<file path="config.mk">
export PLATFORM = asap7
export DESIGN_NAME = read_write_logic
export DESIGN_NICKNAME = d
export VERILOG_FILES = /design/src/rtl/read_write_logic.sv
export SDC_FILE = /design/constraint.sdc
export NUM_CORES = 1
export LEC_CHECK = 0
export BUFFER_PORTS_ARGS = -buffer_cell BUFx2_ASAP7_75t_R
export CAP_MARGIN = 25
export CORE_ASPECT_RATIO = 1.2
export CORE_MARGIN = 1
export CORE_UTILIZATION = 40
export CORNER = TC
export DETAILED_ROUTE_END_ITERATION = 6
export PLACE_DENSITY = 0.77
export SLEW_MARGIN = 5
export SYNTH_ARGS = -nofsm -noshare
export SYNTH_HDL_FRONTEND = slang
export SYNTH_SLANG_ARGS = --single-unit
export TNS_END_PERCENT = 1
</file>
<file path="constraint.sdc">
# times in ps, capacitances in fF
create_clock -name clk -period 187 [get_ports clk]
set_clock_uncertainty 20 [all_clocks]
set_input_delay 28.05 -clock clk [delete_from_list [all_inputs] [get_ports clk]]
set_output_delay 28.05 -clock clk [all_outputs]
set_load 1 [all_outputs]
</file>
<file path="src/rtl/read_write_logic.sv">
// CPU bus front end for the 8259-style interrupt controller: latches write data and decodes
// each completed write into a single command-word strobe, and tracks CPU read cycles.
module read_write_logic (
  input  logic       clk,
  input  logic       rst,
  input  logic       read_in,
  input  logic       write_in,
  input  logic       chipSelect,
  input  logic       A0In,
  input  logic [7:0] inDataBus,
  output logic       writeICW1,
  output logic       writeICW2to4,
  output logic       writeOCW1,
  output logic       writeOCW2,
  output logic       writeOCW3,
  output logic       read_flag,
  output logic [7:0] internalDataBus
);

  typedef enum logic [1:0] {
    READY     = 2'd0,
    WAIT_ICW2 = 2'd1,
    WAIT_ICW3 = 2'd2,
    WAIT_ICW4 = 2'd3
  } init_state_t;

  init_state_t r_state, w_state_next;

  logic       w_wr_act, w_rd_act, w_commit;
  logic       r_wr_hist;
  logic       r_a0;
  logic [7:0] r_data;
  logic       r_sngl, r_ic4, w_sngl_next, w_ic4_next;
  logic       r_icw1, r_icw2to4, r_ocw1, r_ocw2, r_ocw3, r_read_flag;
  logic       w_icw1, w_icw2to4, w_ocw1, w_ocw2, w_ocw3;

  assign w_wr_act = ~chipSelect & ~write_in;
  assign w_rd_act = ~chipSelect & ~read_in;
  // A write is committed on the first edge after it ends, using the last latched byte.
  assign w_commit = r_wr_hist & ~w_wr_act;

  always_comb begin
    w_state_next = r_state;
    w_sngl_next  = r_sngl;
    w_ic4_next   = r_ic4;
    w_icw1       = 1'b0;
    w_icw2to4    = 1'b0;
    w_ocw1       = 1'b0;
    w_ocw2       = 1'b0;
    w_ocw3       = 1'b0;
    if (w_commit) begin
      if (!r_a0) begin
        if (r_data[4]) begin
          w_icw1       = 1'b1;
          w_state_next = WAIT_ICW2;
          w_sngl_next  = r_data[1];
          w_ic4_next   = r_data[0];
        end else if (!r_data[3]) begin
          w_ocw2 = 1'b1;
        end else begin
          w_ocw3 = 1'b1;
        end
      end else if (r_state != READY) begin
        w_icw2to4 = 1'b1;
        case (r_state)
          WAIT_ICW2: begin
            if (!r_sngl)    w_state_next = WAIT_ICW3;
            else if (r_ic4) w_state_next = WAIT_ICW4;
            else            w_state_next = READY;
          end
          WAIT_ICW3: w_state_next = r_ic4 ? WAIT_ICW4 : READY;
          default:   w_state_next = READY;
        endcase
      end else begin
        w_ocw1 = 1'b1;
      end
    end
  end

  always_ff @(posedge clk) begin
    if (rst) begin
      r_state     <= READY;
      r_sngl      <= 1'b0;
      r_ic4       <= 1'b0;
      r_wr_hist   <= 1'b0;
      r_a0        <= 1'b0;
      r_data      <= 8'h00;
      r_icw1      <= 1'b0;
      r_icw2to4   <= 1'b0;
      r_ocw1      <= 1'b0;
      r_ocw2      <= 1'b0;
      r_ocw3      <= 1'b0;
      r_read_flag <= 1'b0;
    end else begin
      r_state     <= w_state_next;
      r_sngl      <= w_sngl_next;
      r_ic4       <= w_ic4_next;
      r_wr_hist   <= w_wr_act;
      if (w_wr_act) begin
        r_a0   <= A0In;
        r_data <= inDataBus;
      end
      r_icw1      <= w_icw1;
      r_icw2to4   <= w_icw2to4;
      r_ocw1      <= w_ocw1;
      r_ocw2      <= w_ocw2;
      r_ocw3      <= w_ocw3;
      r_read_flag <= w_rd_act & ~w_wr_act;
    end
  end

  assign writeICW1       = r_icw1;
  assign writeICW2to4    = r_icw2to4;
  assign writeOCW1       = r_ocw1;
  assign writeOCW2       = r_ocw2;
  assign writeOCW3       = r_ocw3;
  assign read_flag       = r_read_flag;
  assign internalDataBus = r_data;

endmodule

</file>
After elaboration in Yosys (flattened, before gate mapping)
Index checks and enable logic that the tools add are counted.
{ "word_totals": {"regBits": 20, "inputBits": 14, "output_inout_bits": 14, "wordCells": 43} }
{ "op_classes": {"eq_ne": 3, "muxes": 11, "n_bitwise": 10, "reduce_logical": 7} }
{ "op_table": {"columns": ["cell", "count"], "rows": [
  ["2-bit two-way mux", 5],
  ["1-bit NOT", 6],
  ["3-bit AND reduction", 2],
  ["3-bit OR reduction", 2],
  ["1-bit two-way mux", 5],
  ["1-bit AND", 4],
  ["2-bit case mux with 2 select lines", 1],
  ["2-bit nonzero test", 2],
  ["4-bit OR reduction", 1],
  ["2-bit by 1-bit == test with 1-bit output, second input constant", 1],
  ["2-bit == test, second input constant", 1],
  ["2-bit by 1-bit != test with 1-bit output, second input constant", 1]
]} }

Depth between registers and ports, before layout
Gate-level depths: netlist of the first run.
{ "logic_depth": {"depth_word": 6, "ltp_mapped": 5, "depth_no_buf": 4} }

Least setup slack after synthesis of the first run
OpenSTA, ideal clock, no wires.
{ "synth_path": {"kind": "register to register", "from": "register r_a0", "to": "register r_ic4", "setup_time_ps": 20.1, "arrival_time_ps": 171.7, "required_ps": 146.9, "setup_slack_ps": -24.8, "path_stages_with_launch": 5, "n_path_buf": 0, "period_less_slack_ps": 211.8, "path_cell_list": "DFFHQNx1 > INVx1 > OR4x1 > NAND2x1 > OA211x2"} }
{ "synth_between": {"elab_chain_len": 2} }
{ "synth_lines": {"columns": ["item", "line", "rtl"], "rows": [
  ["start: declaration", "31", "logic r_a0;"],
  ["start signal: assignment", "100", "r_a0 <= A0In;"],
  ["1-bit NOT (no source line)", null, null],
  ["3-bit AND reduction (no source line)", null, null],
  ["end signal: assignment", "97", "r_ic4 <= w_ic4_next;"],
  ["end: declaration", "33", "logic r_sngl, r_ic4, w_sngl_next, w_ic4_next;"]
]} }
Every way passes these cells.
A chain may end at the register's enable or synchronous reset.

Worst setup path in the final report of the first run
{ "layout_path": {"from": "register r_data[4] (netlist: internalDataBus[4])", "to": "output port internalDataBus[4]"} }
{ "layout_rtl": {"columns": ["item", "line", "rtl"], "rows": [
  ["start: declaration", "32", "logic [7:0] r_data;"],
  ["start signal: assignment", "101", "r_data <= inDataBus;"],
  ["end: declaration", "17", "output logic [7:0] internalDataBus"]
]} }
No word-level cell between the ends.

==> results.json, run 1 <==
{
  "first_pass_iters": 2,
  "hold_start": "inDataBus[3]",
  "start_util_pct": 42.9,
  "die_x_um": 6.99,
  "synth_top_area_cell": "DFFHQNx1",
  "yosysMostFrequentCell": "INVx1",
  "io_buffers": 27,
  "clkSlewWorstSetupHoldPaths_ps": 37,
  "hold_end": "internalDataBus[3]",
  "grt_setup_unrepaired": "true",
  "criticalPathCategory": "reg2out",
  "core.rowCount": 21,
  "insertion_delay_ps": 48,
  "layout-area-overhead-vs-synth_pct": 39.1,
  "synthCells": 94,
  "grt_max_degree": 14,
  "dieHeight_um": 7.98,
  "postRouteAntennaNets": 0,
  "r2r-end": "r_sngl",
  "synth-seq-cells": 20,
  "via_count": 921,
  "period_needed_ps": 205,
  "synth_area_per_cell_um2": 0.127,
  "fillCellCount": 153,
  "crit_arrival_ps": 157,
  "p_leak_nw": 15.3,
  "synth_flop_cell": "DFFHQNx1",
  "routed_wirelength_um": 214,
  "slew_headroom_pct": 78.6,
  "worst_ir_drop_vdd_mv": 5.95,
  "htree_levels": 1,
  "max_freq_mhz": 4880,
  "slew_violations": 0,
  "r2r_setup_slack_ps": -16,
  "layout.nets": 152,
  "synthTopCellsByCount": "22 x INVx1, 20 x DFFHQNx1, 12 x OA211x2, 10 x OR3x1, 5 x NOR2x1",
  "path_max_fanout": 3,
  "synth.area.top_cells": "DFFHQNx1 49%, OA211x2 12%, INVx1 8.1%",
  "wl_per_cell_um": 1.20,
  "grt_pass1_wl_um": 373,
  "rr_startpoint": "internalDataBus[4]",
  "synth_seq_area_share_pct": 48.8,
  "whs_ps": 6.90,
  "coreArea_um2": 27.9,
  "r2r_cells": 4,
  "hpwlAfterDp_um": 169,
  "cellPowerDensity_nw_per_um2": 13900,
  "tightestPinTransition_ps": 68.5,
  "syn_nets": 108,
  "outcome": "complete, but fails checks",
  "critPathCaptureType": "output port",
  "clock_path_buffers": 2,
  "overflow": 0,
  "violations": "setup timing",
  "clkSinkCount": 20,
  "setup_viol": 6,
  "synthArstFlopShare_pct": 0,
  "gp_congestion": 0.530,
  "maxCapViolCount": 0,
  "tns_ps": -79.0,
  "setup_slack_ps": -18.1,
  "required_ps": 139,
  "power.total_w": 0.000230,
  "io_pins": 28,
  "ys_types": 19,
  "drive_gt1_share_pct": 50.4,
  "grt_pass1_vias": 945,
  "cts_buffers": 3,
  "die_area_um2": 55.8,
  "pre_cts_ws_ps": -9.11,
  "yosysTopAreaCellShare_pct": 48.8,
  "syn_area_um2": 11.9,
  "n_antenna_cell": 0,
  "cts_tree": "done",
  "min_delay_path_depth": 3,
  "finalCritPeriodShare_pct": 110,
  "min_path_type": "in2reg",
  "grtUsageTotal_pct": 5.07,
  "vias_per_cell": 5.15,
  "dr.first_iter.drc_count": 20,
  "startpoint_type": "register",
  "drc": 0,
  "yosysWarnings": 1,
  "clockRootBuffer": "BUFx2",
  "hold_viol": 0
}
-- worst max-delay path by stage --
stage	start	to	slack, ps	cells past startpoint
floorplan	r_a0	r_ic4	-19	4
global placement	r_a0	r_sngl	-6	4
finish	internalDataBus[4]	internalDataBus[4]	-18	3
CTS	internalDataBus[4]	internalDataBus[4]	-19	3
global route	internalDataBus[4]	internalDataBus[4]	-25	3
detailed placement	r_a0	r_ic4	-9	4
-- registers in the layout (all words and copies together) (netlist names) --
name,cells
read_flag,1
writeOCW2,1
r_wr_hist,1
r_sngl,1
writeICW2to4,1
r_state,2
r_a0,1
writeOCW3,1
writeOCW1,1
internalDataBus,8
writeICW1,1
r_ic4,1
-- cell type report --
class                      count  area [um2]  area share [%]
timing repair buffer          44        3.51            21.2
inverter                      23        1.09            6.58
tap                           42        1.22            7.37
multi-input combinational     46        4.65            28.0
clock buffer                   3       0.219            1.32
sequential                    20        5.83            35.1
clock inverter                 1      0.0729           0.439
-- repair_timing --
item	4_1_cts	5_1_grt
resized for setup	7	5
hold endpoints to repair	4	0
setup endpoints to repair	9	12
setup buffers	1	1
hold buffers	4	0
pin swaps	2	0
-- stage by stage --
| stage | std cells | utilization (%) | instance area (um2) |
|---|---|---|---|
| 6_report | 179 | 59.6 | 16.6 |
| 3_5_place_dp | 169 | 56.3 | 15.7 |
| 2_1_floorplan | 94 | - | 12.0 |
| 4_1_cts | 178 | 59.0 | 16.4 |
| 3_3_place_gp | 169 | 56.3 | 15.7 |
| 5_1_grt | 179 | 59.6 | 16.6 |
-- critical path: stages (launching register included) --
cell and delay (ps):
DFFHQNx1 60, BUFx3 25, INVx2 8, BUFx3 16
-- placed cells by master (no fill, tap or decap), drive strengths merged --
cell type and instances:
AND2 1, AND3 1, AND4 1, AND5 3, AO21 2, AO32 2
BUF 47, DFFHQN 20, INV 24, NAND2 4, NOR2 6, OA211 12
OR2 1, OR3 10, OR4 2, OR5 1
-- logic make-up (layout without fill, tap and decap cells) --
family / after synthesis / after routing / share of synthesized area [%]
AO/OA/AOI/OAI: 16 / 16 / 15.1
flip-flops: 20 / 20 / 48.8
AND/OR/NAND/NOR: 30 / 30 / 23.8
buffers and inverters: 28 / 71 / 12.2
-- metal layers --
layer	wire, um	vias to the layer above	part of all wire [%]	global-route usage, %
M7	0	-	0	0
M6	0	0	0	0
M5	8	0	3.7	2.47
M4	25	10	12	3.48
M3	106	44	50	9.88
M2	73	467	34	9.16
M1	-	400	-	-
-- power breakdown --
| part | switching, W | total [W] | internal, W | leakage (nW) |
|---|---|---|---|---|
| clock network | 0.0000408 | 0.0000597 | 0.0000189 | 0.281 |
| registers | 0.00000258 | 0.000134 | 0.000131 | 4.45 |
| logic | 0.0000161 | 0.0000370 | 0.0000209 | 10.6 |
| total | 0.0000595 | 0.000230 | 0.000171 | 15.3 |
No activity file was read; power rests on OpenSTA's default activity.
==> run 2, diff against run 1 <==
Settings changed: REMOVE_ABC_BUFFERS set to 1.
==> run 2 against run 1 <==
  * The flow still finishes with violations (setup timing)
  * Combinational power about the same
  * Die area unchanged
  * Core utilization unchanged
  * Global-route usage about the same
  * Sequential share of layout area unchanged
==> results.json, run 2 (same netlist as run 1, synthesis figures left out) <==
{
  "overflow": 0,
  "fin_util_pct": 59.6,
  "mostFrequentLayoutCell": "BUFx2",
  "io_buffers": 27,
  "max_freq_mhz": 4910,
  "cts_buffers": 3,
  "finalCritPeriodShare_pct": 109,
  "grt_pass1_vias": 971,
  "crit_slowest_cell": "DFFHQNx1",
  "n_antenna_cell": 0,
  "fillCellCount": 156,
  "gp_congestion": 0.507,
  "clkSlewWorstSetupHoldPaths_ps": 35,
  "layout.nets": 152,
  "grt_pass1_wl_um": 380,
  "period_needed_ps": 204,
  "worst_ir_drop_vdd_mv": 5.69,
  "pwr-share-comb_pct": 15.8,
  "crit_arrival_ps": 218,
  "grtUsageTotal_pct": 5.10,
  "outcome": "complete, but fails checks",
  "dieHeight_um": 7.98,
  "die_area_um2": 55.8,
  "start_util_pct": 42.9,
  "clock_path_buffers": 2,
  "p_clk_share_pct": 27.4,
  "maxCapViolCount": 0,
  "slew_headroom_pct": 78.2,
  "first_pass_iters": 2,
  "startpoint_type": "register",
  "wl_m3_um": 110,
  "intPower_w": 0.000178,
  "wl_per_cell_um": 1.25,
  "crit_chain": "BUFx3 > OR4x1 > NAND2x1 > OA211x2",
  "cp_top_family": "simple AND/OR/NAND/NOR gates",
  "violations": "setup timing",
  "tightestPinTransition_ps": 69.9,
  "routed_wirelength_um": 224,
  "whs_ps": 8.40,
  "min_path_type": "in2reg",
  "cellPowerDensity_nw_per_um2": 14200,
  "critical_path_buf_inv_count": 1,
  "hpwlAfterDp_um": 171,
  "core.rowCount": 21,
  "insertion_delay_ps": 46,
  "setup_slack_ps": -16.7,
  "grt_setup_unrepaired": "true",
  "clkSinkCount": 20,
  "die_x_um": 6.99,
  "required_ps": 201,
  "layout-area-overhead-vs-synth_pct": 39.1,
  "p_switching_w": 0.0000565,
  "path_max_fanout": 4,
  "critPathCaptureType": "register",
  "slowest_delay_ps": 60,
  "dr.first_iter.drc_count": 24,
  "wl_m2_um": 76,
  "htree_levels": 1,
  "drive_gt1_share_pct": 48.2,
  "power_frac_seq_pct": 56.8,
  "via_count": 956,
  "slew_violations": 0,
  "p_sw_share_pct": 24.1,
  "p_leak_nw": 15.2,
  "criticalPathCategory": "reg2reg",
  "clockRootBuffer": "BUFx2",
  "pre_cts_ws_ps": -10.6,
  "vias_per_cell": 5.34,
  "wl_m4_um": 26,
  "io_pins": 28,
  "grt_max_degree": 14,
  "setup_viol": 6,
  "mostFrequentLayoutCells": "26 x BUFx2, 21 x BUFx3, 20 x INVx1, 20 x DFFHQNx1, 12 x OA211x2",
  "largest_register_ffs": 8,
  "postRouteAntennaNets": 0,
  "drc": 0,
  "cts_tree": "done",
  "hold_viol": 0,
  "coreArea_um2": 27.9
}
==> run 2: routing by layer <==
| layer | up-vias | GRT usage (%) | share of wire (%) |
|---|---|---|---|
| M1 | 400 | - | - |
| M2 | 491 | 8.74 | 34 |
| M3 | 50 | 10.2 | 49 |
| M4 | 15 | 3.40 | 12 |
| M5 | 0 | 2.77 | 4.5 |
| M6 | 0 | 0 | 0 |
| M7 | - | 0 | 0 |
==> run 2: worst register-to-register path: stages (launching register included) <==
cell	delay (ps)
DFFHQNx1	60
BUFx3	24
OR4x1	45
NAND2x1	16
OA211x2	28
==> run 2: final timing paths <==
path / slack [ps] / from / cells after the start / end
setup / recovery: -17 / internalDataBus[4] / 4 / r_sngl
hold / removal: 8 / inDataBus[4] / 3 / internalDataBus[4]
setup reg to reg: -17 / internalDataBus[4] / 4 / r_sngl
hold reg to reg: 47 / internalDataBus[3] / 1 / writeOCW2
==> run 2: final cells by class <==
type / count / area, um2 / area share (%)
inverters: 23 / 1.05 / 6.32
flip-flops and latches: 20 / 5.83 / 35.1
well taps: 42 / 1.22 / 7.37
multi-input cells: 46 / 4.65 / 28.0
clock buffers: 4 / 0.335 / 2.02
repair buffers: 44 / 3.51 / 21.2
==> run 2: through the flow <==
| stage | cells | TNS [ps] | total power [W] | instance area, um2 |
|---|---|---|---|---|
| finish | 179 | -77.0 | 0.000235 | 16.6 |
| CTS | 179 | -75.4 | 0.000234 | 16.5 |
| floorplan | 89 | -62.4 | 0.000154 | 11.5 |
| global placement | 169 | -14.0 | 0.000172 | 15.7 |
| detailed placement | 169 | -22.3 | 0.000172 | 15.7 |
| global route | 179 | -126 | 0.000241 | 16.6 |
==> run 2: timing repair <==
action                                  4_1_cts  5_1_grt
endpoints found under the setup margin        6       13
resized for setup                             3        7
pin swaps                                     2        1
setup buffers                                 2        0
hold buffers                                  4        0
hold endpoints to repair                      3        0
==> run 2: power groups by stage <==
| stage | combinational, W | clock, W | sequential [W] |
|---|---|---|---|
| final | 0.0000371 | 0.0000644 | 0.000134 |
| after detailed placement | 0.0000329 | 0 | 0.000139 |
| after global routing | 0.0000387 | 0.0000683 | 0.000134 |
| after global placement | 0.0000326 | 0 | 0.000139 |
| after CTS | 0.0000360 | 0.0000648 | 0.000133 |
| after floorplan | 0.0000150 | 0 | 0.000139 |
==> run 3, diff against run 2 <==
--- a/constraint.sdc
+++ b/constraint.sdc
@@ -5,2 +5,2 @@
 set_output_delay 28.05 -clock clk [all_outputs]
-set_load 1 [all_outputs]
+set_load 2 [all_outputs]
==> run 3 against run 2 <==
  * The run still ends with setup timing unresolved
  * Core utilization rose by 0.47 points
  * Global-route usage stayed put
  * Hold slack better by 0.24 ps
  * Via count decreased by 2.3%
  * Setup slack better by 0.23 ps
  * Wire length is the same
  * Fmax is 0.11% higher
  * Clock-buffer cell count unchanged
  * Sequential share of layout area fell by 0.28 points
  * Sequential power barely moved
  * Final area grew 0.79%
==> results.json, run 3 (same netlist as run 1, synthesis figures left out) <==
{
  "htree_levels": 1,
  "cts_buffers": 3,
  "cellPowerDensity_nw_per_um2": 14200,
  "r2r-end": "r_sngl",
  "largest_register_ffs": 8,
  "critPathCaptureType": "output port",
  "layout-area-overhead-vs-synth_pct": 40.2,
  "postRouteAntennaNets": 0,
  "hold_start": "inDataBus[4]",
  "dieHeight_um": 7.98,
  "wl_per_cell_um": 1.25,
  "violations": "setup timing",
  "io_pins": 28,
  "clkSinkCount": 20,
  "r2r_cells": 4,
  "path_max_fanout": 2,
  "finalCritPeriodShare_pct": 109,
  "mostFrequentLayoutCell": "BUFx2",
  "grt_pass1_wl_um": 380,
  "r2r_setup_slack_ps": -16,
  "core.rowCount": 21,
  "tightestPinTransition_ps": 70.9,
  "p_leak_nw": 15.6,
  "outcome": "complete, but fails checks",
  "maxCapViolCount": 0,
  "grt_setup_unrepaired": "true",
  "grtUsageTotal_pct": 5.10,
  "rr_startpoint": "internalDataBus[4]",
  "required_ps": 139,
  "vias_per_cell": 5.22,
  "drive_gt1_share_pct": 48.9,
  "via_count": 934,
  "stdcell_count": 179,
  "coreArea_um2": 27.9,
  "start_util_pct": 42.9,
  "die_area_um2": 55.8,
  "clkSlewWorstSetupHoldPaths_ps": 34,
  "layout.nets": 152,
  "hold_end": "internalDataBus[4]",
  "worst_ir_drop_vdd_mv": 5.70,
  "grt_pass1_vias": 971,
  "slew_headroom_pct": 77.8,
  "min_delay_path_depth": 3,
  "setup_slack_ps": -16.5,
  "max_freq_mhz": 4910,
  "hold_viol": 0,
  "clock_path_buffers": 2,
  "routed_wirelength_um": 224,
  "die_x_um": 6.99,
  "startpoint_type": "register",
  "grt_max_degree": 14,
  "dp.cells": 169,
  "insertion_delay_ps": 46,
  "crit_arrival_ps": 155,
  "clockRootBuffer": "BUFx2",
  "dr.first_iter.drc_count": 19,
  "slew_violations": 0,
  "drc": 0,
  "first_pass_iters": 2,
  "period_needed_ps": 203,
  "io_buffers": 27,
  "criticalPathCategory": "reg2out",
  "setup_viol": 6,
  "gp_congestion": 0.507,
  "overflow": 0,
  "min_path_type": "in2reg",
  "cts_tree": "done",
  "pre_cts_ws_ps": -10.6,
  "n_antenna_cell": 0,
  "hpwlAfterDp_um": 171,
  "mostFrequentLayoutCells": "26 x BUFx2, 20 x DFFHQNx1, 19 x INVx1, 19 x BUFx3, 12 x OA211x2"
}
==> run 3: cell count changes in the layout (fill, tap and decap cells not counted) <==
cell    previous run  this run
BUFx3             21        19
BUFx6f             0         2
INVx1             20        19
INVx2              3         4
==> run 3: routing by layer <==
metal	vias up	wire length, um	global-route usage [%]
M2	464	75	8.74
M6	0	0	0
M3	55	111	10.2
M5	0	10	2.77
M7	-	0	0
M1	400	-	-
M4	15	26	3.40
==> run 3: worst max-delay path by stage <==
stage / startpoint / endpoint / slack [ps] / depth (start not counted)
2_1_floorplan: r_a0 / r_ic4 / -25 / 4
3_3_place_gp: r_a0 / r_sngl / -7 / 4
3_5_place_dp: r_a0 / r_sngl / -11 / 4
4_1_cts: internalDataBus[4] / internalDataBus[4] / -17 / 3
5_1_grt: internalDataBus[4] / internalDataBus[4] / -24 / 3
6_report: internalDataBus[4] / internalDataBus[4] / -16 / 3
==> run 3: what timing repair did <==
action,4_1_cts,5_1_grt
cloned,0,0
resized for setup,5,8
setup buffers,2,0
endpoints found under the setup margin,8,13
hold buffers,4,0
pin swaps,2,1
endpoints found under the hold margin,3,0
==> run 3: cell type report <==
cell class | count | area [um2]
Tap cell | 42 | 1.22
Sequential cell | 20 | 5.83
Fill cell | 157 | 11.1
Multi-Input combinational cell | 46 | 4.65
Timing Repair Buffer | 44 | 3.63
Inverter | 23 | 1.06
Clock buffer | 4 | 0.335
==> run 3: metrics by stage <==
step	util, %	hold slack, ps	area, um2	TNS [ps]	power (W)
2_1_floorplan	-	15.8	11.5	-62.4	0.000156
3_3_place_gp	56.2	31.9	15.7	-14.0	0.000173
3_5_place_dp	56.2	32.7	15.7	-22.3	0.000174
4_1_cts	59.3	7.91	16.5	-79.0	0.000236
5_1_grt	60.1	6.13	16.7	-138	0.000243
6_report	60.1	8.64	16.7	-78.6	0.000237
==> run 3: report_power, final <==
part | total, W | internal, W | leakage (nW) | switching [W]
registers | 0.000134 | 0.000131 | 4.45 | 0.00000239
logic | 0.0000396 | 0.0000218 | 10.8 | 0.0000179
clock network | 0.0000642 | 0.0000263 | 0.341 | 0.0000378
total | 0.000237 | 0.000179 | 15.6 | 0.0000581
==> run 3: critical path, cell delays in order, from the launching register on <==
cell,delay (ps)
DFFHQNx1,60
BUFx3,24
INVx2,9
BUFx6f,16
